**src/rtl/ccff_programmer.sv**
```systemverilog
// ccff_programmer
//   Loads a configuration flip-flop chain of CHAIN_LEN bits from a valid/ready
//   word stream and repacks the bits falling out of the chain tail into
//   readback words.
//
//   The fabric prog_clk is produced outside this block by a glitch-free clock
//   gate enabled by ccff_shift_en. ccff_head and ccff_shift_en are driven
//   together right after an edge, so a bit driven after edge k is captured by
//   the chain at edge k+1.
//
// Ports
//   prog_clk       in   ungated programming clock
//   reset_n        in   asynchronous active-low reset
//   start          in   one-cycle pulse, begins a run (ignored while busy)
//   s_data/s_valid in   bitstream word stream
//   s_ready        out  a word is accepted in FETCH
//   ccff_head      out  serial bit to the chain head
//   ccff_tail      in   serial bit from the chain tail
//   ccff_shift_en  out  enable for the external prog_clk gate
//   m_data/m_valid out  readback words (no backpressure)
//   busy           out  run in progress
//   done           out  one-cycle pulse at the end of a run
//   bit_cnt        out  bits shifted in this run (saturates at CHAIN_LEN)
//
// state  | meaning
// IDLE   | waiting for start
// FETCH  | s_ready high, waiting for the next bitstream word; chain frozen
// SHIFT  | one chain shift per edge, LSB of the latched word first
// FINISH | one cycle: done pulse, partial readback word flushed
module ccff_programmer #(
  parameter int CHAIN_LEN = 80,
  parameter int WORD_W    = 8,
  parameter int CNT_W     = $clog2(CHAIN_LEN + 1)
) (
  input  logic              prog_clk,
  input  logic              reset_n,
  input  logic              start,
  input  logic [WORD_W-1:0] s_data,
  input  logic              s_valid,
  output logic              s_ready,
  output logic              ccff_head,
  input  logic              ccff_tail,
  output logic              ccff_shift_en,
  output logic [WORD_W-1:0] m_data,
  output logic              m_valid,
  output logic              busy,
  output logic              done,
  output logic [CNT_W-1:0]  bit_cnt
);

  localparam int IDX_W = (WORD_W > 1) ? $clog2(WORD_W) : 1;
  localparam int RB_W  = $clog2(WORD_W + 1);

  localparam logic [CNT_W-1:0] LAST_CNT = CNT_W'(CHAIN_LEN - 1);
  localparam logic [IDX_W-1:0] LAST_IDX = IDX_W'(WORD_W - 1);
  localparam logic [RB_W-1:0]  RB_LAST  = RB_W'(WORD_W - 1);

  typedef enum logic [1:0] {IDLE, FETCH, SHIFT, FINISH} state_t;

  state_t            state_q, state_d;
  logic [WORD_W-1:0] shreg_q, shreg_d;
  logic [IDX_W-1:0]  idx_q, idx_d;
  logic [WORD_W-1:0] rb_buf_q, rb_buf_d;
  logic [RB_W-1:0]   rb_cnt_q, rb_cnt_d;
  logic              rb_pend_q, rb_pend_d;
  logic [WORD_W-1:0] rb_sample;

  logic              s_ready_d, head_d, shift_en_d, m_valid_d, busy_d, done_d;
  logic [WORD_W-1:0] m_data_d;
  logic [CNT_W-1:0]  bit_cnt_d;

  always_ff @(posedge prog_clk or negedge reset_n) begin
    if (!reset_n) begin
      state_q       <= IDLE;
      shreg_q       <= '0;
      idx_q         <= '0;
      rb_buf_q      <= '0;
      rb_cnt_q      <= '0;
      rb_pend_q     <= 1'b0;
      s_ready       <= 1'b0;
      ccff_head     <= 1'b0;
      ccff_shift_en <= 1'b0;
      m_data        <= '0;
      m_valid       <= 1'b0;
      busy          <= 1'b0;
      done          <= 1'b0;
      bit_cnt       <= '0;
    end else begin
      state_q       <= state_d;
      shreg_q       <= shreg_d;
      idx_q         <= idx_d;
      rb_buf_q      <= rb_buf_d;
      rb_cnt_q      <= rb_cnt_d;
      rb_pend_q     <= rb_pend_d;
      s_ready       <= s_ready_d;
      ccff_head     <= head_d;
      ccff_shift_en <= shift_en_d;
      m_data        <= m_data_d;
      m_valid       <= m_valid_d;
      busy          <= busy_d;
      done          <= done_d;
      bit_cnt       <= bit_cnt_d;
    end
  end

  // Pre-shift tail value merged into the readback buffer at its fill position.
  assign rb_sample = rb_buf_q | (WORD_W'(ccff_tail) << rb_cnt_q);

  always_comb begin
    state_d    = state_q;
    shreg_d    = shreg_q;
    idx_d      = idx_q;
    rb_buf_d   = rb_buf_q;
    rb_cnt_d   = rb_cnt_q;
    rb_pend_d  = rb_pend_q;
    s_ready_d  = s_ready;
    head_d     = ccff_head;
    shift_en_d = ccff_shift_en;
    m_data_d   = m_data;
    m_valid_d  = 1'b0;
    busy_d     = busy;
    done_d     = 1'b0;
    bit_cnt_d  = bit_cnt;

    // A full readback word is strobed on the edge after its last sample.
    // Readback words line up with input words, so that edge never shifts.
    if (rb_pend_q) begin
      m_data_d  = rb_buf_q;
      m_valid_d = 1'b1;
      rb_buf_d  = '0;
      rb_cnt_d  = '0;
      rb_pend_d = 1'b0;
    end

    case (state_q)
      IDLE: begin
        if (start) begin
          state_d   = FETCH;
          busy_d    = 1'b1;
          s_ready_d = 1'b1;
          bit_cnt_d = '0;
          rb_buf_d  = '0;
          rb_cnt_d  = '0;
          rb_pend_d = 1'b0;
        end
      end

      FETCH: begin
        if (s_valid) begin
          state_d    = SHIFT;
          s_ready_d  = 1'b0;
          head_d     = s_data[0];
          shreg_d    = s_data >> 1;
          shift_en_d = 1'b1;
          idx_d      = '0;
        end
      end

      SHIFT: begin
        bit_cnt_d = bit_cnt + CNT_W'(1);
        rb_buf_d  = rb_sample;
        rb_cnt_d  = rb_cnt_q + RB_W'(1);
        if (rb_cnt_q == RB_LAST) begin
          rb_pend_d = 1'b1;
        end
        if (bit_cnt == LAST_CNT) begin
          state_d    = FINISH;
          shift_en_d = 1'b0;
          head_d     = 1'b0;
          done_d     = 1'b1;
          // Trailing partial word goes out now, together with done.
          if (rb_cnt_q != RB_LAST) begin
            m_data_d  = rb_sample;
            m_valid_d = 1'b1;
            rb_buf_d  = '0;
            rb_cnt_d  = '0;
          end
        end else if (idx_q == LAST_IDX) begin
          state_d    = FETCH;
          s_ready_d  = 1'b1;
          shift_en_d = 1'b0;
          head_d     = 1'b0;
        end else begin
          head_d  = shreg_q[0];
          shreg_d = shreg_q >> 1;
          idx_d   = idx_q + IDX_W'(1);
        end
      end

      FINISH: begin
        state_d = IDLE;
        busy_d  = 1'b0;
      end

      default: state_d = IDLE;
    endcase
  end

endmodule

```
**config.mk**
```make
export PLATFORM = ihp-sg13g2
export DESIGN_NAME = ccff_programmer
export DESIGN_NICKNAME = d
export VERILOG_FILES = /design/src/rtl/ccff_programmer.sv
export SDC_FILE = /design/constraint.sdc
export NUM_CORES = 1
export LEC_CHECK = 0
export BUFFER_PORTS_ARGS = -buffer_cell sg13g2_buf_2
export CORE_UTILIZATION = 51
export CTS_CLUSTER_DIAMETER = 100
export DETAILED_ROUTE_END_ITERATION = 10
export PLACE_DENSITY = 0.77
export RECOVER_POWER = 50
export SETUP_SLACK_MARGIN = 0.05
export SYNTH_ARGS = -nofsm -noshare
export SYNTH_HDL_FRONTEND = slang
export SYNTH_SLANG_ARGS = --single-unit
```
**constraint.sdc**
```tcl
create_clock -name prog_clk -period 1.2 [get_ports prog_clk]
set_clock_uncertainty 0.05 [all_clocks]
set_input_delay 0.36 -clock prog_clk [delete_from_list [all_inputs] [get_ports prog_clk]]
set_output_delay 0.36 -clock prog_clk [all_outputs]
set_load 0.02 [all_outputs]
```
**ihp-sg13g2_excerpts/config.mk**
```make
# Excerpt of ihp-sg13g2/config.mk
# The design's config.mk overrides what is set with ?=.
export DONT_USE_CELLS += \
sg13g2_lgcp_1 \
sg13g2_sighold \
sg13g2_slgcp_1 \
sg13g2_dfrbp_2
export CORE_MARGIN ?= 17.5
export PLACE_DENSITY ?= 0.65
export MIN_ROUTING_LAYER    ?= Metal2
export MAX_ROUTING_LAYER    ?= Metal5
```
**ihp-sg13g2_excerpts/tech.lef**
```lef
# Excerpt of ihp-sg13g2/lef/sg13g2_tech.lef
LAYER Metal1
  TYPE ROUTING ;
  DIRECTION HORIZONTAL ;
  PITCH 0.42 ;
  WIDTH 0.16 ;
END Metal1
LAYER Metal2
  TYPE ROUTING ;
  DIRECTION VERTICAL ;
  PITCH 0.48 ;
  WIDTH 0.20 ;
END Metal2
LAYER Metal3
  TYPE ROUTING ;
  DIRECTION HORIZONTAL ;
  PITCH 0.42 ;
  WIDTH 0.20 ;
END Metal3
LAYER Metal4
  TYPE ROUTING ;
  DIRECTION VERTICAL ;
  PITCH 0.48 ;
  WIDTH 0.20 ;
END Metal4
LAYER Metal5
  TYPE ROUTING ;
  DIRECTION HORIZONTAL ;
  PITCH 0.42 ;
  WIDTH 0.20 ;
END Metal5
# Excerpt of ihp-sg13g2/lef/sg13g2_stdcell.lef
SITE CoreSite
  CLASS CORE ;
  SIZE 0.48 BY 3.78 ;
END CoreSite
```
**ihp-sg13g2_excerpts/setRC.tcl**
```tcl
# Excerpt of ihp-sg13g2/setRC.tcl
# Resistance in kohm and capacitance in pF, per um of wire. Final timing uses extracted values instead.
set_layer_rc -layer Metal2 -resistance 2.53519E-03 -capacitance 1.69121E-04
set_layer_rc -layer Metal3 -resistance 1.54329E-03 -capacitance 1.82832E-04
set_layer_rc -layer Metal4 -resistance 6.31424E-04 -capacitance 1.66454E-04
set_layer_rc -layer Metal5 -resistance 6.84051E-04 -capacitance 8.57431E-05
set_wire_rc -signal -resistance 2.07259E-03 -capacitance 1.73072E-04
set_wire_rc -clock -resistance 2.48603E-03 -capacitance 1.44812E-04
```
**ihp-sg13g2_excerpts/cells.lib**
```liberty
/* Excerpt of the cell library that the flow read, with its values unchanged. Cells: for some kinds
   of gate, the type with the most total area after synthesis of run 1. It also covers part of the
   worst setup path after layout of run 1. Delay tables are given for some arcs of that path, cut to
   the rows and columns near its slews and loads. Where several tables fit an arc's edges, the
   slowest sets its delay; tables that set no delay on this path are left out. Everything else is
   left out. */
/* ihp-sg13g2/lib/sg13g2_stdcell_typ_1p20V_25C.lib */
library (sg13g2_stdcell_typ_1p20V_25C) {
  delay_model : table_lookup;
  capacitive_load_unit (1,pf);
  leakage_power_unit : "1pW";
  time_unit : "1ns";
  voltage_unit : "1V";
  nom_temperature : 25;
  nom_voltage : 1.2;
  operating_conditions (sg13g2_stdcell_typ_1p20V_25C) {
    process : 1;
    temperature : 25;
    voltage : 1.2;
  }
  lu_table_template (TIMING_DELAY_7x7ds1) {
    variable_1 : input_net_transition;
    variable_2 : total_output_net_capacitance;
  }
  cell (sg13g2_a22oi_1) {
    area : 10.8486;
    cell_leakage_power : 138.865;
    pin (Y) {
      direction : "output";
      function : "!((A1*A2)+(B1*B2))";
      timing () {
        related_pin : "B1";
        timing_sense : negative_unate;
        timing_type : combinational;
        when : "(A1 * !A2)";
        cell_fall (TIMING_DELAY_7x7ds1) {
          index_1 ("0.0186, 0.0966");
          index_2 ("0.001, 0.0234");
          values ( \
            "0.0392895, 0.132523", \
            "0.0650739, 0.169775" \
          );
        }
      }
    }
    pin (A1) {
      direction : "input";
      capacitance : 0.00310361;
    }
    pin (A2) {
      direction : "input";
      capacitance : 0.00309569;
    }
    pin (B1) {
      direction : "input";
      capacitance : 0.00303787;
    }
    pin (B2) {
      direction : "input";
      capacitance : 0.00301539;
    }
  }
  cell (sg13g2_and4_1) {
    area : 14.5152;
    pin (X) {
      direction : "output";
      function : "(A*B*C*D)";
      timing () {
        related_pin : "D";
        timing_sense : positive_unate;
        timing_type : combinational;
        cell_rise (TIMING_DELAY_7x7ds1) {
          index_1 ("0.0186, 0.0966");
          index_2 ("0.001, 0.0234, 0.039");
          values ( \
            "0.139669, 0.222515, 0.268042", \
            "0.167619, 0.250848, 0.296248" \
          );
        }
      }
    }
    pin (A) {
      direction : "input";
      capacitance : 0.00236977;
    }
    pin (B) {
      direction : "input";
      capacitance : 0.00249579;
    }
    pin (C) {
      direction : "input";
      capacitance : 0.00249119;
    }
    pin (D) {
      direction : "input";
      capacitance : 0.00249915;
    }
  }
  cell (sg13g2_buf_1) {
    area : 7.2576;
    pin (X) {
      direction : "output";
      function : "A";
      timing () {
        related_pin : "A";
        timing_sense : positive_unate;
        timing_type : combinational;
        cell_fall (TIMING_DELAY_7x7ds1) {
          index_1 ("0.0186, 0.0966");
          index_2 ("0.001, 0.0234");
          values ( \
            "0.0526983, 0.107891", \
            "0.0854813, 0.142136" \
          );
        }
      }
    }
    pin (A) {
      direction : "input";
      capacitance : 0.00226339;
    }
  }
  cell (sg13g2_dfrbpq_1) {
    area : 48.9888;
    cell_leakage_power : 510.516;
    pin (Q) {
      direction : "output";
      function : "IQ";
    }
    pin (CLK) {
      direction : "input";
      capacitance : 0.00276968;
    }
    pin (D) {
      direction : "input";
      capacitance : 0.00141962;
    }
    pin (RESET_B) {
      direction : "input";
      capacitance : 0.00508666;
    }
    ff (IQ,IQN) {
      clear : "RESET_B'";
      clocked_on : "CLK";
      next_state : "D";
    }
  }
  cell (sg13g2_dfrbpq_2) {
    area : 50.8032;
    pin (Q) {
      direction : "output";
      function : "IQ";
      timing () {
        related_pin : "CLK";
        timing_sense : non_unate;
        timing_type : rising_edge;
        cell_rise (TIMING_DELAY_7x7ds1) {
          index_1 ("0.0186, 0.0966");
          index_2 ("0.001, 0.0468");
          values ( \
            "0.167479, 0.239245", \
            "0.205028, 0.276785" \
          );
        }
      }
    }
    pin (CLK) {
      direction : "input";
      capacitance : 0.00277906;
    }
    pin (D) {
      direction : "input";
      capacitance : 0.00142328;
    }
    pin (RESET_B) {
      direction : "input";
      capacitance : 0.00513072;
    }
    ff (IQ,IQN) {
      clear : "RESET_B'";
      clocked_on : "CLK";
      next_state : "D";
    }
  }
  cell (sg13g2_mux2_1) {
    area : 18.144;
    cell_leakage_power : 246.339;
    pin (X) {
      direction : "output";
      function : "(!S*A0)+(S*A1)";
    }
    pin (A0) {
      direction : "input";
      capacitance : 0.00278055;
    }
    pin (A1) {
      direction : "input";
      capacitance : 0.00288461;
    }
    pin (S) {
      direction : "input";
      capacitance : 0.00505031;
    }
  }
  cell (sg13g2_nand3_1) {
    area : 9.072;
    cell_leakage_power : 87.1848;
    pin (Y) {
      direction : "output";
      function : "!(A*B*C)";
      timing () {
        related_pin : "B";
        timing_sense : negative_unate;
        timing_type : combinational;
        cell_rise (TIMING_DELAY_7x7ds1) {
          index_1 ("0.0186, 0.0966, 0.174");
          index_2 ("0.001, 0.0234");
          values ( \
            "0.0295372, 0.0930953", \
            "0.057047, 0.136423", \
            "0.0721303, 0.171405" \
          );
        }
        cell_fall (TIMING_DELAY_7x7ds1) {
          index_1 ("0.0186, 0.0966, 0.174");
          index_2 ("0.001, 0.0234, 0.039");
          values ( \
            "0.0533148, 0.188643, 0.281644", \
            "0.0793009, 0.223065, 0.316535", \
            "0.0964369, 0.254611, 0.349713" \
          );
        }
      }
    }
    pin (A) {
      direction : "input";
      capacitance : 0.00287977;
    }
    pin (B) {
      direction : "input";
      capacitance : 0.00300949;
    }
    pin (C) {
      direction : "input";
      capacitance : 0.00297917;
    }
  }
  cell (sg13g2_o21ai_1) {
    area : 9.072;
    cell_leakage_power : 126.64;
    pin (Y) {
      direction : "output";
      function : "!((A1+A2)*B1)";
    }
    pin (A1) {
      direction : "input";
      capacitance : 0.00337155;
    }
    pin (A2) {
      direction : "input";
      capacitance : 0.0033406;
    }
    pin (B1) {
      direction : "input";
      capacitance : 0.00320963;
    }
  }
}
```
; ---- The excerpt's cells in the synthesized netlist of run 1
[synth_cell_usage]
columns = lib_cell, n, total_area_um2
row1 = dfrbpq_1, 46, 2253.5
row2 = mux2_1, 16, 290.3
row3 = o21ai_1, 20, 181.4
row4 = nand3_1, 18, 163.3
row5 = a22oi_1, 14, 151.9
row6 = buf_1, 5, 36.3
row7 = and4_1, 2, 29.0
row8 = other types (21), 128, 1126.7
row9 = total, 249, 4232.5

; ---- Slew, load and delay along the final worst setup path of run 1
; Loads are pin plus wire capacitance. Wire resistance can move a delay away from a plain table lookup.
[layout_launch]
kind = reg-to-reg
launch_clock_arrival_ns = 0.2291
[layout_path_arcs]
columns = lib_cell, arc, edges, wire_delay_in_ns, in_slew_ns, fanout, load_pF, arc_delay_ns, t_out_ns
row1 = dfrbpq_2, CLK to Q, rise to rise, 0.0000, 0.0461, 2, 0.0068, 0.1897, 0.4188
row2 = and4_1, D to X, rise to rise, 0.0001, 0.0292, 3, 0.0098, 0.1759, 0.5948
row3 = nand3_1, B to Y, rise to fall, 0.0001, 0.0626, 4, 0.0174, 0.1707, 0.7655
row4 = buf_2, A to X, fall to fall, 0.0002, 0.1687, 1, 0.0097, 0.1318, 0.8975
row5 = buf_8, A to X, fall to fall, 0.0001, 0.0330, 8, 0.0573, 0.0890, 0.9866
row6 = buf_16, A to X, fall to fall, 0.0018, 0.0363, 6, 0.0288, 0.0764, 1.0649
row7 = buf_1, A to X, fall to fall, 0.0003, 0.0218, 2, 0.0076, 0.0703, 1.1355
row8 = nand3_1, B to Y, fall to rise, 0.0001, 0.0326, 1, 0.0049, 0.0461, 1.1816
row9 = a22oi_1, B1 to Y, rise to fall, 0.0000, 0.0466, 1, 0.0030, 0.0570, 1.2386
[layout_path_end]
arrival_time_ns = 1.2387
required_ns = 1.2590
slack_ns = 0.0203

==> impl_summary.log, run 1 <==
[metrics] sum of internal, switching and leakage power: about 5 mW
[metrics] routed wire length per instance: approximately 23 um
[metrics] register bit total from synthesis: 46
[metrics] portion of the clock cycle consumed by the worst path in the final layout: between 90% and 100%
[metrics] top fanout value on the critical path: 8
[metrics] number of hold-repair buffers added at the cts stage: 0
[metrics] endpoint arrival time on the critical path: ~1.2 ns
[metrics] overall die width: roughly 130 um
[metrics] Final Hold Slack: around 0.25 ns
[metrics] number of cells produced by synthesis: 249
[metrics] GRT Util Overall: between 7 and 8%
[metrics] vias per cell: between 6 and 7
[metrics] die area: about 0.016 mm2
[metrics] Pwr Density: approximately 1000 mW/mm2
[metrics] first-pass GRT wire length: about 13 mm
[metrics] diode insertion count for antenna repair: 0
[metrics] total number of vias: roughly 2.0k
[metrics] crit path from: bit_cnt[3]$_DFFE_PN0P_
[metrics] number of detailed-routing iterations run before antenna repair: 4
[metrics] standard-cell row count: 23
[metrics] Worst Reg-to-Reg Cells: 8
[metrics] reported leakage power: approximately 200 nW
[metrics] count of fill cells added during filler insertion: 422
[metrics] max-cap viol count: 0
[metrics] synthesized-area fraction occupied by ao, oa, aoi and oai cells: between 10% and 20%
[metrics] setup repair after global routing missed its margin: yes
[metrics] Worst R2R Start: bit_cnt[3]$_DFFE_PN0P_
[metrics] crit-path max cell delay: roughly 0.19 ns
[metrics] worst path buffer plus inverter count: 4
[metrics] Worst path top cell family by delay: simple AND/OR/NAND/NOR gates
[metrics] maximum clock path buffer count: 2
[metrics] Tightest Hold Check Type: flip-flop to flip-flop
[metrics] CP cell instances: and4_1 -> nand3_1 -> buf_2 -> buf_8 -> buf_16 -> buf_1 -> nand3_1 -> a22oi_1
[metrics] transition time of the tightest slew-check pin: between 0.2 and 0.25 ns
[metrics] Register Area: roughly 0.0023 mm2
[metrics] floorplan die height: 126.1 um
[metrics] XOR/XNOR Fraction of Synth Area: 0%
[metrics] Well-Tap Cells: 0
[metrics] initial DRC count: ~120
[metrics] proportion of synthesized area in mux cells: a little under 7%
[metrics] post-CTS clock slew at the launch and capture registers of the worst setup and hold paths: around 0.05 ns
[metrics] origin of the worst min-delay path: s_ready$_DFFE_PN0P_
[metrics] clock tree root driver cell: sg13g2_buf_4
[metrics] number of nets in the synthesized netlist: roughly 260
[metrics] pins over their fanout limit: 0
[metrics] slowest library cell on the worst path: sg13g2_dfrbpq_2
[metrics] fraction of layout cells with a size suffix above 1: 21.69%
[metrics] combinational family with the most area after synthesis: simple AND/OR/NAND/NOR gates
[metrics] initial antenna violation count: 0
[metrics] drc violations: 0
[metrics] number of clock sinks: 46
[metrics] maximum number of pins on one net before global-route repair: 9
[metrics] CP most frequent cell: sg13g2_nand3_1
[metrics] cells taking the most area after synthesis: sg13g2_dfrbpq_1 53%, sg13g2_mux2_1 6.9%, sg13g2_o21ai_1 4.3%, sg13g2_nand3_1 3.9%, sg13g2_a22oi_1 3.6%
[metrics] warnings from Yosys: 1
[metrics] run status: completed
[metrics] Yosys cell types: 28
[metrics] top library cells by usage in the layout, fill and taps aside: 43 x sg13g2_buf_2, 42 x sg13g2_dfrbpq_1, 36 x sg13g2_buf_1
[metrics] Seq/Total Area, Yosys: 53.24%
[metrics] total count of max-transition violations in the final report: 0
[metrics] startpoint-to-endpoint class of the critical path: flip-flop to flip-flop
[metrics] overall routed net length: between 7 and 8 mm
[metrics] Net count, final: 341
[metrics] Fin. Hold Viols: 0
[metrics] Relative slew margins: approximately 90%
[metrics] Post-Synthesis Mean Instance Area: 17.00 um2
[metrics] Crit Reg-Reg Endpoint: rb_buf_q[1]$_DFF_PN0_
[metrics] sum of Metal4 wire segment lengths after detailed routing: approximately 230 um
[metrics] I/O pin total: 34
[metrics] clock insertion delay at the later pin of the skew report: about 0.23 ns
[metrics] Hold Path End: s_ready$_DFFE_PN0P_
[metrics] cell area after synthesis: 0.004233 mm2
[metrics] most frequent standard cell in the layout excluding fill and tap cells: sg13g2_buf_2
[metrics] CTS buffer count: 9
[metrics] required time worst endpoint: about 1.3 ns
[metrics] startpoint class of the critical path: flip-flop
[metrics] simple-gate area share of the yosys netlist: roughly a fifth
[metrics] number of global-route vias before repair: 2107
[metrics] area share of the largest cell type after synthesis: a little over half
[metrics] initial core utilization: 53.67%
[metrics] worst IR drop on VDD: 15490 uV
[metrics] # setup viols final: 0
[metrics] Critical Path End Type: flip-flop
[metrics] DP Wirelength: about 5.8 mm
[metrics] Multi-input gate area: about 0.0017 mm2
[metrics] setup slack on the worst flop-to-flop path: 0.02 ns
[metrics] Max Freq: 847.7 MHz
[metrics] worst hold path depth: 2
[metrics] Congestion Overflow GR: 0
[metrics] largest area contributor in the netlist: sg13g2_dfrbpq_1
[metrics] number of levels in the clock H-tree: 3
[metrics] Metal3 WL: ~3.1 mm
[metrics] area of the core: 0.007887 mm2
[metrics] routability congestion estimate: between 0.4 and 0.5
[metrics] clock tree from TritonCTS: built
[metrics] antenna violation net count after detailed routing: 0
[metrics] Syn-to-layout area delta: 19.93%
[metrics] Metal2 layer wirelength in the final routing: between 4 and 5 mm
[metrics] number of port buffers: 33
[metrics] final period demand of the worst path: approximately 1.2 ns
-- cells in the mapped netlist, drive strengths merged --
cell    instances
buf            15
nand3b          1
and2            3
inv            26
or2             4
a21o            1
and4            2
nand4           2
nor3           10
nor2           16
nand3          18
a221oi          7
a21oi          14
nor4            7
nor2b           2
nand2          14
o21ai          20
or3             2
nand2b          9
dfrbpq         46
mux2           16
a22oi          14
-- routing by layer --
layer | global-route usage, % | share of wire, % | vias up
Metal5 | 0 | 0 | -
Metal4 | 0 | 2.9 | 0
Metal3 | 10.88 | 41 | 53
Metal2 | 18.74 | 57 | 883
Metal1 | - | - | 1074
-- worst max path at each step --
stage,to,slack [ns],depth (start not counted)
after global routing,rb_buf_q[4]$_DFF_PN0_,-0.07,7
after global placement,shreg_q[2]$_DFFE_PN0P_,0.04,4
after detailed placement,shreg_q[0]$_DFFE_PN0P_,0.006,4
after floorplan,shreg_q[0]$_DFFE_PN0P_,-0.02,7
after CTS,m_data[5]$_DFF_PN0_,0.02,5
final,rb_buf_q[1]$_DFF_PN0_,0.02,8
-- layout make-up --
class | count | area share [%]
clock buffer | 13 | 3.145
clock inverter | 2 | 0.2144
inverter | 26 | 2.788
multi-input combinational | 162 | 33.45
sequential | 46 | 44.53
timing repair buffer | 83 | 15.87
-- metrics by stage --
stage	util (%)	instance area, um2	setup WS (ns)	TNS, ns	instances
2_1_floorplan	-	4255	-0.02055	-0.1233	249
3_3_place_gp	60.00	4732	0.03869	0	307
3_5_place_dp	60.00	4732	0.006454	0	307
4_1_cts	62.80	4953	0.02145	0	327
5_1_grt	64.37	5077	-0.07317	-0.6892	332
6_report	64.37	5077	0.02034	0	332
-- cell families (layout without fill, tap and decap cells) --
logic type | Yosys count | count (layout)
buffers and inverters | 41 | 124
muxes | 16 | 16
and+or+nand+nor | 90 | 90
DFF | 46 | 46
AOI/OAI and AO/OA | 56 | 56
-- repair_timing --
item | in CTS | in global routing
setup buffers | 5 | 5
cloned | 0 | 0
resized for setup | 4 | 19
pin swaps | 4 | 9
setup endpoints to repair | 16 | 31
-- sequential cells by signal, summed over array words and instances (netlist names) --
register and cells:
bit_cnt 7, busy 1, ccff_head 1, ccff_shift_en 1, done 1, idx_q 3
m_data 8, m_valid 1, rb_buf_q 8, rb_cnt_q 4, rb_pend_q 1, s_ready 1
shreg_q 7, state_q 2
-- where the power goes --
part,switching [mW],internal [mW]
Sequential,0.197,2.67
Combinational,0.784,0.646
Clock,0.334,0.318
Total,1.31,3.64
-- worst register-to-register path, delay by kind of cell, from the launching register on --
| kind | cells | stage delay [ns] |
|---|---|---|
| simple gates | 3 | 0.40 |
| flops | 1 | 0.19 |
| buf+inv | 4 | 0.37 |
| compound gates | 1 | 0.06 |
(Power assumes the default switching activity.)
==> run 2, diff against run 1 <==
--- a/config.mk
+++ b/config.mk
@@ -11,7 +11,6 @@
 export DETAILED_ROUTE_END_ITERATION = 10
 export PLACE_DENSITY = 0.77
 export RECOVER_POWER = 50
-export SETUP_SLACK_MARGIN = 0.05
 export SYNTH_ARGS = -nofsm -noshare
 export SYNTH_HDL_FRONTEND = slang
 export SYNTH_SLANG_ARGS = --single-unit
==> run 2 against run 1 <==
Compared with the run above:
- wire length down 8.2%
- critical path depth down 6
- clock-buffer cell count up 1
- hold slack better by 0.0013 ns
- sequential share of layout area up 1.4 points
- die area unchanged
- first-iteration DRC count down 19%
- setup slack better by 0.051 ns
- core utilization down 2.0 points
- via count down 2.9%
- global-route usage down 0.54 points
- non-clock buffer count down 7
- critical path type is now flip-flop to output pin
==> impl_summary.log, run 2 (synthesized netlist as in run 1, its figures left out) <==
[metrics] startpoint-to-endpoint class of the critical path: flip-flop to output pin (was flip-flop to flip-flop)
[metrics] Net count, final: 334 (was 341)
[metrics] number of detailed-routing iterations run before antenna repair: 4 (unchanged)
[metrics] initial DRC count: 94 (was 116)
[metrics] Fin. Hold Viols: 0 (unchanged)
[metrics] Metal2 layer wirelength in the final routing: 3.929 mm (was 4.374 mm)
[metrics] required time worst endpoint: 0.79 ns (was 1.26 ns)
[metrics] top library cells by usage in the layout, fill and taps aside: 46 x sg13g2_buf_1, 42 x sg13g2_dfrbpq_1, 31 x sg13g2_buf_2 (was 43 x sg13g2_buf_2, 42 x sg13g2_dfrbpq_1, 36 x sg13g2_buf_1)
[metrics] Non-Filler Cell Area, Final: 0.004922 mm2 (was 0.005077 mm2)
[metrics] CTS buffer count: 9 (unchanged)
[metrics] number of port buffers: 33 (unchanged)
[metrics] Metal3 WL: 2.960 mm (was 3.138 mm)
[metrics] clock tree from TritonCTS: built (unchanged)
[metrics] maximum number of pins on one net before global-route repair: 9 (unchanged)
[metrics] top fanout value on the critical path: 7 (was 8)
[metrics] Well-Tap Cells: 0 (unchanged)
[metrics] Relative slew margins: 90.45% (was 90.16%)
[metrics] sum of Metal4 wire segment lengths after detailed routing: 204 um (was 225 um)
[metrics] total count of max-transition violations in the final report: 0 (unchanged)
[metrics] Pwr Density: 997.8 mW/mm2 (was 975.0 mW/mm2)
[metrics] transition time of the tightest slew-check pin: 0.2393 ns (was 0.2468 ns)
[metrics] cell-internal power: 3.617 mW (was 3.636 mW)
[metrics] setup repair after global routing missed its margin: yes (unchanged)
[metrics] post-CTS clock slew at the launch and capture registers of the worst setup and hold paths: 0.05 ns (about the same)
[metrics] most frequent standard cell in the layout excluding fill and tap cells: sg13g2_buf_1 (was sg13g2_buf_2)
[metrics] overall die width: 126.1 um (unchanged)
[metrics] number of levels in the clock H-tree: 3 (unchanged)
[metrics] number of clock sinks: 46 (unchanged)
[metrics] endpoint arrival time on the critical path: 0.72 ns (was 1.24 ns)
[metrics] DP Wirelength: 5.465 mm (was 5.793 mm)
[metrics] area of the core: 0.007887 mm2 (unchanged)
[metrics] registers with the most flip-flops: m_data: 8 flops, rb_buf_q: 8 flops (unchanged)
[metrics] top sig layer: Metal5 (was Metal4)
[metrics] GRT Util Overall: 6.625% (was 7.161%)
[metrics] Tightest Hold Check Type: flip-flop to flip-flop (unchanged)
[metrics] fraction of power consumed by sequential logic: 57.7% (was 57.9%)
[metrics] switching portion of total power: 26.36% (was 26.55%)
[metrics] I/O pin total: 34 (unchanged)
[metrics] worst IR drop on VDD: 13170 uV (was 15490 uV)
[metrics] initial core utilization: 53.67% (unchanged)
[metrics] final period demand of the worst path: 1.129 ns (was 1.180 ns)
[metrics] total number of vias: 1952 (was 2010)
[metrics] reported leakage power: 207.2 nW (was 200.5 nW)
[metrics] # setup viols final: 0 (unchanged)
[metrics] clock tree root driver cell: sg13g2_buf_4 (unchanged)
[metrics] Syn-to-layout area delta: 16.29% (was 19.93%)
[metrics] clock share of power: 13.5% (was 13.2%)
[metrics] max-cap viol count: 0 (unchanged)
[metrics] Critical Path End Type: output pin (was flip-flop)
[metrics] count of fill cells added during filler insertion: 420 (was 422)
[metrics] pins over their fanout limit: 0 (unchanged)
[metrics] Congestion Overflow GR: 0 (unchanged)
[metrics] floorplan die height: 126.1 um (unchanged)
[metrics] fraction of layout cells with a size suffix above 1: 17.79% (was 21.69%)
[metrics] die area: 0.01590 mm2 (unchanged)
[metrics] clock insertion delay at the later pin of the skew report: 0.24 ns (was 0.23 ns)
[metrics] antenna violation net count after detailed routing: 0 (unchanged)
[metrics] number of global-route vias before repair: 1990 (was 2107)
[metrics] first-pass GRT wire length: 11.89 mm (was 12.76 mm)
[metrics] run status: completed (unchanged)
[metrics] worst hold path depth: 2 (unchanged)
[metrics] Worst Reg-to-Reg Cells: 5 (was 8)
[metrics] routability congestion estimate: 0.4749 (was 0.4884)
[metrics] overall routed net length: 7.101 mm (was 7.737 mm)
[metrics] maximum clock path buffer count: 2 (unchanged)
[metrics] initial antenna violation count: 0 (unchanged)
[metrics] area post-placement: 0.004723 mm2 (was 0.004732 mm2)
[metrics] fin util: 62.41% (was 64.37%)
[metrics] routed wire length per instance: 21.78 um (was 23.30 um)
[metrics] drc violations: 0 (unchanged)
[metrics] standard-cell row count: 23 (unchanged)
[metrics] startpoint class of the critical path: flip-flop (unchanged)
[metrics] number of hold-repair buffers added at the cts stage: 0 (unchanged)
[metrics] net switching power of the design: 1.295 mW (was 1.314 mW)
[metrics] Comb pwr share: 28.7% (was 28.9%)
[metrics] Max Freq: 885.7 MHz (was 847.7 MHz)
[metrics] vias per cell: 5.988 (was 6.054)
[metrics] diode insertion count for antenna repair: 0 (unchanged)
[metrics] portion of the clock cycle consumed by the worst path in the final layout: 94.08% (was 98.30%)
run 2: cell types whose count changed in the layout (fill, tap and decap cells not counted):
| cell | before | now |
|---|---|---|
| sg13g2_buf_2 | 43 | 31 |
| sg13g2_buf_1 | 36 | 46 |
| sg13g2_buf_8 | 4 | 0 |
| sg13g2_nand2_1 | 14 | 12 |
| sg13g2_nand2_2 | 0 | 2 |
| sg13g2_a21oi_1 | 12 | 13 |
| sg13g2_a21oi_2 | 2 | 1 |
| sg13g2_buf_16 | 1 | 0 |
| sg13g2_buf_4 | 12 | 13 |
| sg13g2_nand2b_1 | 9 | 8 |
| sg13g2_nand2b_2 | 0 | 1 |
run 2: layer usage:
layer / vias up / global-route usage, %
Metal1: 1062 / -
Metal2: 848 / 17.54
Metal3: 40 / 9.910
Metal4: 2 / 0
Metal5: - / 0
run 2: final cells by class:
type                    instances  area, um2  share of cell area (%)
clock buffers                  14      166.9                   3.391
clock inverters                 2      10.89                  0.2212
inverters                      26      141.5                   2.875
multi-input cells             162       1706                   34.65
flip-flops and latches         46       2261                   45.93
repair buffers                 76      636.9                   12.94
run 2: critical path, stage by stage, from the launching register on:
cell and delay, ns:
sg13g2_dfrbpq_1 0.19, sg13g2_buf_1 0.15, sg13g2_buf_2 0.14
run 2: worst paths after layout:
path,to,startpoint,slack [ns]
max,bit_cnt[4],bit_cnt[4]$_DFFE_PN0P_,0.07
min,s_ready$_DFFE_PN0P_,s_ready$_DFFE_PN0P_,0.25
max reg2reg,m_data[4]$_DFF_PN0_,bit_cnt[0]$_DFFE_PN0P_,0.08
min reg2reg,s_ready$_DFFE_PN0P_,s_ready$_DFFE_PN0P_,0.25
max in group asynchronous,rb_buf_q[6]$_DFF_PN0_,reset_n,0.29
min in group asynchronous,idx_q[2]$_DFFE_PN0P_,reset_n,0.50
run 2: stage by stage:
stage / hold slack (ns) / total power, mW / setup slack [ns] / TNS [ns] / cells
final: 0.2485 / 4.912 / 0.07100 / 0 / 326
after CTS: 0.2466 / 4.933 / 0.01255 / 0 / 323
after global placement: 0.2265 / 4.219 / 0.05424 / 0 / 307
after floorplan: 0.2109 / 3.824 / -0.02090 / -0.1254 / 249
after detailed placement: 0.2334 / 4.264 / -0.001359 / -0.002201 / 307
after global routing: 0.2686 / 5.199 / -0.02612 / -0.06785 / 326
run 2: power by group through the flow:
stage	clock network, mW	registers [mW]	logic (mW)
3_3_place_gp	0	2.85	1.37
5_1_grt	0.752	2.87	1.57
2_1_floorplan	0	2.96	0.864
3_5_place_dp	0	2.87	1.40
6_report	0.663	2.84	1.41
4_1_cts	0.684	2.84	1.41
run 2: timing repair:
action,in CTS,in global routing
setup buffers,0,3
gates resized for setup,2,8
pin swaps,0,9
gates cloned,0,0
endpoints found under the setup margin,7,16
==> run 3, diff against run 2 <==
--- a/config.mk
+++ b/config.mk
@@ -5,10 +5,12 @@
 export SDC_FILE = /design/constraint.sdc
 export NUM_CORES = 1
 export LEC_CHECK = 0
+export ABC_AREA = 1
 export BUFFER_PORTS_ARGS = -buffer_cell sg13g2_buf_2
 export CORE_UTILIZATION = 51
 export CTS_CLUSTER_DIAMETER = 100
 export DETAILED_ROUTE_END_ITERATION = 10
+export MAX_ROUTING_LAYER = Metal4
 export PLACE_DENSITY = 0.77
 export RECOVER_POWER = 50
 export SYNTH_ARGS = -nofsm -noshare
==> run 3 against run 2 <==
Compared with the run above:
- hold slack got worse by 0.010 ns
- final cell count rose by 6.7%
- core utilization fell by 0.98 points
- via count fell by 1.3%
- highest routed layer is now Metal4
==> impl_summary.log, run 3 <==
[metrics] main flop type after synthesis: sg13g2_dfrbpq_1 (unchanged)
[metrics] overall die width: 124.1 um (was 126.1 um)
[metrics] clock insertion delay at the later pin of the skew report: 0.23 ns (was 0.24 ns)
[metrics] number of hold-repair buffers added at the cts stage: 0 (unchanged)
[metrics] fraction of power consumed by sequential logic: 60.1% (was 57.7%)
[metrics] registers with the most flip-flops: m_data: 8 flops, rb_buf_q: 8 flops (unchanged)
[metrics] Critical Path End Type: flip-flop (was output pin)
[metrics] clock tree root driver cell: sg13g2_buf_4 (unchanged)
[metrics] CP cell instances: nand2_1 -> nor2_2 -> nand3_1 -> buf_1 -> nor2b_2 -> buf_8 -> a21oi_1 -> nand2_1 (was buf_1 -> buf_2)
[metrics] # setup viols final: 0 (unchanged)
[metrics] die area: 0.01540 mm2 (was 0.01590 mm2)
[metrics] Relative slew margins: 90.66% (was 90.45%)
[metrics] initial core utilization: 52.43% (was 53.67%)
[metrics] antenna violation net count after detailed routing: 0 (unchanged)
[metrics] I/O pin total: 34 (unchanged)
[metrics] post-CTS clock slew at the launch and capture registers of the worst setup and hold paths: 0.05 ns (about the same)
[metrics] Worst Reg-to-Reg Cells: 8 (was 5)
[metrics] Max Freq: 901.1 MHz (was 885.7 MHz)
[metrics] post-route setup TNS: 0 ns (unchanged)
[metrics] sum of internal, switching and leakage power: 4.702 mW (was 4.912 mW)
[metrics] Fin. Hold Viols: 0 (unchanged)
[metrics] Comb pwr share: 27.0% (was 28.7%)
[metrics] net switching power of the design: 1.263 mW (was 1.295 mW)
[metrics] top fanout value on the critical path: 7 (unchanged)
[metrics] setup slack on the worst flop-to-flop path: 0.09 ns (was 0.08 ns)
[metrics] maximum clock path buffer count: 2 (unchanged)
[metrics] pins over their fanout limit: 0 (unchanged)
[metrics] Congestion Overflow GR: 0 (unchanged)
[metrics] drc violations: 0 (unchanged)
[metrics] total count of max-transition violations in the final report: 0 (unchanged)
[metrics] largest area contributor in the netlist: sg13g2_dfrbpq_1 (unchanged)
[metrics] diode insertion count for antenna repair: 0 (unchanged)
[metrics] most repeated cell in the gate-level netlist after synthesis: sg13g2_nand2_1 (was sg13g2_dfrbpq_1)
[metrics] Non-Filler Cell Area, Final: 0.004743 mm2 (was 0.004922 mm2)
[metrics] startpoint class of the critical path: flip-flop (unchanged)
[metrics] Register Area: 0.002253 mm2 (was 0.002261 mm2)
[metrics] Yosys cell types: 22 (was 28)
[metrics] transition time of the tightest slew-check pin: 0.2342 ns (was 0.2393 ns)
[metrics] cell-internal power: 3.438 mW (was 3.617 mW)
[metrics] worst IR drop on VDD: 19060 uV (was 13170 uV)
[metrics] reported leakage power: 209.5 nW (was 207.2 nW)
[metrics] Net count, final: 361 (was 334)
[metrics] area share of the largest cell type after synthesis: 55.67% (was 53.24%)
[metrics] slowest library cell on the worst path: sg13g2_dfrbpq_1 (unchanged)
[metrics] total number of vias: 1927 (was 1952)
[metrics] crit-path max cell delay: 0.20 ns (was 0.19 ns)
[metrics] worst hold path depth: 2 (unchanged)
[metrics] CTS buffer count: 9 (unchanged)
[metrics] Syn-to-layout area delta: 17.17% (was 16.29%)
[metrics] number of levels in the clock H-tree: 3 (unchanged)
[metrics] number of nets in the synthesized netlist: 283 (was 262)
[metrics] number of detailed-routing iterations run before antenna repair: 4 (unchanged)
[metrics] number of cells produced by synthesis: 270 (was 249)
[metrics] register bit total from synthesis: 46 (unchanged)
[metrics] Pwr Density: 991.3 mW/mm2 (was 997.8 mW/mm2)
[metrics] most frequent standard cell in the layout excluding fill and tap cells: sg13g2_nand2_1 (was sg13g2_buf_1)
[metrics] first-pass GRT wire length: 11.18 mm (was 11.89 mm)
[metrics] DP Wirelength: 5.299 mm (was 5.465 mm)
[metrics] origin of the worst min-delay path: shreg_q[1]$_DFFE_PN0P_ (was s_ready$_DFFE_PN0P_)
[metrics] CP most frequent cell: sg13g2_nand2_1
[metrics] required time worst endpoint: 1.26 ns (was 0.79 ns)
[metrics] endpoint arrival time on the critical path: 1.17 ns (was 0.72 ns)
[metrics] GRT Util Overall: 8.745% (was 6.625%)
[metrics] maximum number of pins on one net before global-route repair: 9 (unchanged)
[metrics] Crit Reg-Reg Endpoint: m_data[3]$_DFF_PN0_ (was m_data[4]$_DFF_PN0_)
[metrics] cells taking the most area after synthesis: sg13g2_dfrbpq_1 56%, sg13g2_nand2_1 11%, sg13g2_o21ai_1 9.0%, sg13g2_inv_1 5.2%, sg13g2_nand3_1 4.9% (was sg13g2_dfrbpq_1 53%, sg13g2_mux2_1 6.9%, sg13g2_o21ai_1 4.3%, sg13g2_nand3_1 3.9%, sg13g2_a22oi_1 3.6%)
[metrics] initial antenna violation count: 0 (unchanged)
[metrics] overall routed net length: 6.757 mm (was 7.101 mm)
[metrics] clock share of power: 12.9% (was 13.5%)
[metrics] Well-Tap Cells: 0 (unchanged)
[metrics] Seq/Total Area, Yosys: 55.67% (was 53.24%)
[metrics] standard-cell row count: 23 (unchanged)
[metrics] top library cells by usage in the layout, fill and taps aside: 58 x sg13g2_nand2_1, 46 x sg13g2_dfrbpq_1, 41 x sg13g2_inv_1 (was 46 x sg13g2_buf_1, 42 x sg13g2_dfrbpq_1, 31 x sg13g2_buf_2)
[metrics] floorplan die height: 124.1 um (was 126.1 um)
[metrics] routability congestion estimate: 0.5784 (was 0.4749)
[metrics] vias per cell: 5.537 (was 5.988)
[metrics] Hold Path End: shreg_q[1]$_DFFE_PN0P_ (was s_ready$_DFFE_PN0P_)
[metrics] Tightest Hold Check Type: flip-flop to flip-flop (unchanged)
[metrics] area of the core: 0.007720 mm2 (was 0.007887 mm2)
[metrics] count of fill cells added during filler insertion: 415 (was 420)
[metrics] portion of the clock cycle consumed by the worst path in the final layout: 92.48% (was 94.08%)
[metrics] clock tree from TritonCTS: built (unchanged)
[metrics] number of port buffers: 33 (unchanged)
[metrics] run status: completed (unchanged)
[metrics] startpoint-to-endpoint class of the critical path: flip-flop to flip-flop (was flip-flop to output pin)
[metrics] Multi-input gate area: 0.001520 mm2 (was 0.001706 mm2)
[metrics] warnings from Yosys: 1 (unchanged)
[metrics] initial DRC count: 92 (was 94)
[metrics] final period demand of the worst path: 1.110 ns (was 1.129 ns)
[metrics] cell area after synthesis: 0.004048 mm2 (was 0.004233 mm2)
[metrics] most common library cells after synthesis: 60 x sg13g2_nand2_1, 46 x sg13g2_dfrbpq_1, 40 x sg13g2_o21ai_1, 39 x sg13g2_inv_1, 22 x sg13g2_nand3_1 (was 46 x sg13g2_dfrbpq_1, 26 x sg13g2_inv_1, 20 x sg13g2_o21ai_1, 18 x sg13g2_nand3_1)
[metrics] routed wire length per instance: 19.42 um (was 21.78 um)
[metrics] setup repair after global routing missed its margin: yes (unchanged)
[metrics] max-cap viol count: 0 (unchanged)
[metrics] number of global-route vias before repair: 1943 (was 1990)
[metrics] Worst R2R Start: bit_cnt[3]$_DFFE_PN0P_ (was bit_cnt[0]$_DFFE_PN0P_)
[metrics] Post-Synthesis Mean Instance Area: 14.99 um2 (was 17.00 um2)
[metrics] switching portion of total power: 26.86% (was 26.36%)
[metrics] number of clock sinks: 46 (unchanged)
[metrics] fraction of layout cells with a size suffix above 1: 14.66% (was 17.79%)
[metrics] area post-placement: 0.004569 mm2 (was 0.004723 mm2)
==> run 3: changes by cell type in the layout (fill, tap and decap cells not counted), moves of 4 or more <==
cell             before  now
sg13g2_a221oi_1       7    0
sg13g2_a22oi_1       14    1
sg13g2_buf_1         46   40
sg13g2_dfrbpq_1      42   46
sg13g2_dfrbpq_2       4    0
sg13g2_inv_1         28   41
sg13g2_mux2_1        16    0
sg13g2_nand2_1       12   58
sg13g2_nand3_1       18   22
sg13g2_nor3_1        10    2
sg13g2_nor4_1         6    0
sg13g2_o21ai_1       20   40
==> run 3: how the worst max path moves through the flow <==
stage               cells past startpoint                   start  slack, ns                      to
floorplan                               7                   start       0.09   rb_cnt_q[3]$_DFF_PN0_
global placement                        7                   start       0.07   rb_buf_q[2]$_DFF_PN0_
detailed placement                      7  state_q[1]$_DFFE_PN0P_       0.04  shreg_q[2]$_DFFE_PN0P_
CTS                                     7  state_q[1]$_DFFE_PN0P_       0.04  shreg_q[2]$_DFFE_PN0P_
global route                            8  bit_cnt[3]$_DFFE_PN0P_      -0.02     m_data[3]$_DFF_PN0_
finish                                  8  bit_cnt[3]$_DFFE_PN0P_       0.09     m_data[3]$_DFF_PN0_
==> run 3: layer usage <==
metal	up-vias	routed length (um)	track usage [%]
Metal2	832	3598	16.19
Metal5	-	0	-
Metal4	0	151	0
Metal1	1060	-	-
Metal3	35	3008	9.721
==> run 3: what timing repair did <==
item | 4_1_cts | 5_1_grt
setup endpoints to repair | 0 | 20
resized for setup | 0 | 5
setup buffers | 0 | 7
==> run 3: layout make-up <==
| type | count | area share (%) |
|---|---|---|
| timing repair buffer | 72 | 12.66 |
| sequential | 46 | 47.51 |
| clock buffer | 9 | 2.754 |
| multi-input combinational | 178 | 32.06 |
| inverter | 41 | 4.782 |
| clock inverter | 2 | 0.2295 |
==> run 3: worst max-delay path, delay by kind of cell (launching register included) <==
family	cells	cell delay, ns
and+or+nand+nor	5	0.46
DFF	1	0.20
buffers and inverters	2	0.20
AOI/OAI and AO/OA	1	0.08
==> run 3: metrics by stage <==
| stage | hold WS [ns] | util [%] | instances | setup slack (ns) |
|---|---|---|---|---|
| finish | 0.2385 | 61.43 | 348 | 0.09019 |
| global route | 0.2551 | 61.43 | 348 | -0.02274 |
| CTS | 0.2443 | 61.01 | 341 | 0.03652 |
| detailed placement | 0.2347 | 59.18 | 330 | 0.04067 |
| global placement | 0.2253 | 59.18 | 330 | 0.07087 |
| floorplan | 0.2147 | - | 270 | 0.08579 |
==> run 3: power groups by stage <==
stage | clock network, mW | registers [mW] | logic, mW
global placement | 0 | 2.84 | 1.22
finish | 0.607 | 2.82 | 1.27
global route | 0.680 | 2.86 | 1.44
floorplan | 0 | 2.93 | 0.744
detailed placement | 0 | 2.85 | 1.26
CTS | 0.628 | 2.83 | 1.26
==> run 3: cells by family (layout without fill, tap and decap cells) <==
kind of cell    after synthesis  after routing  share of synthesized area [%]
simple gates                118            118                          23.49
compound gates               59             59                          13.54
flops                        46             46                          55.67
xor+xnor                      1              1                         0.3586
buf+inv                      46            124                          6.948
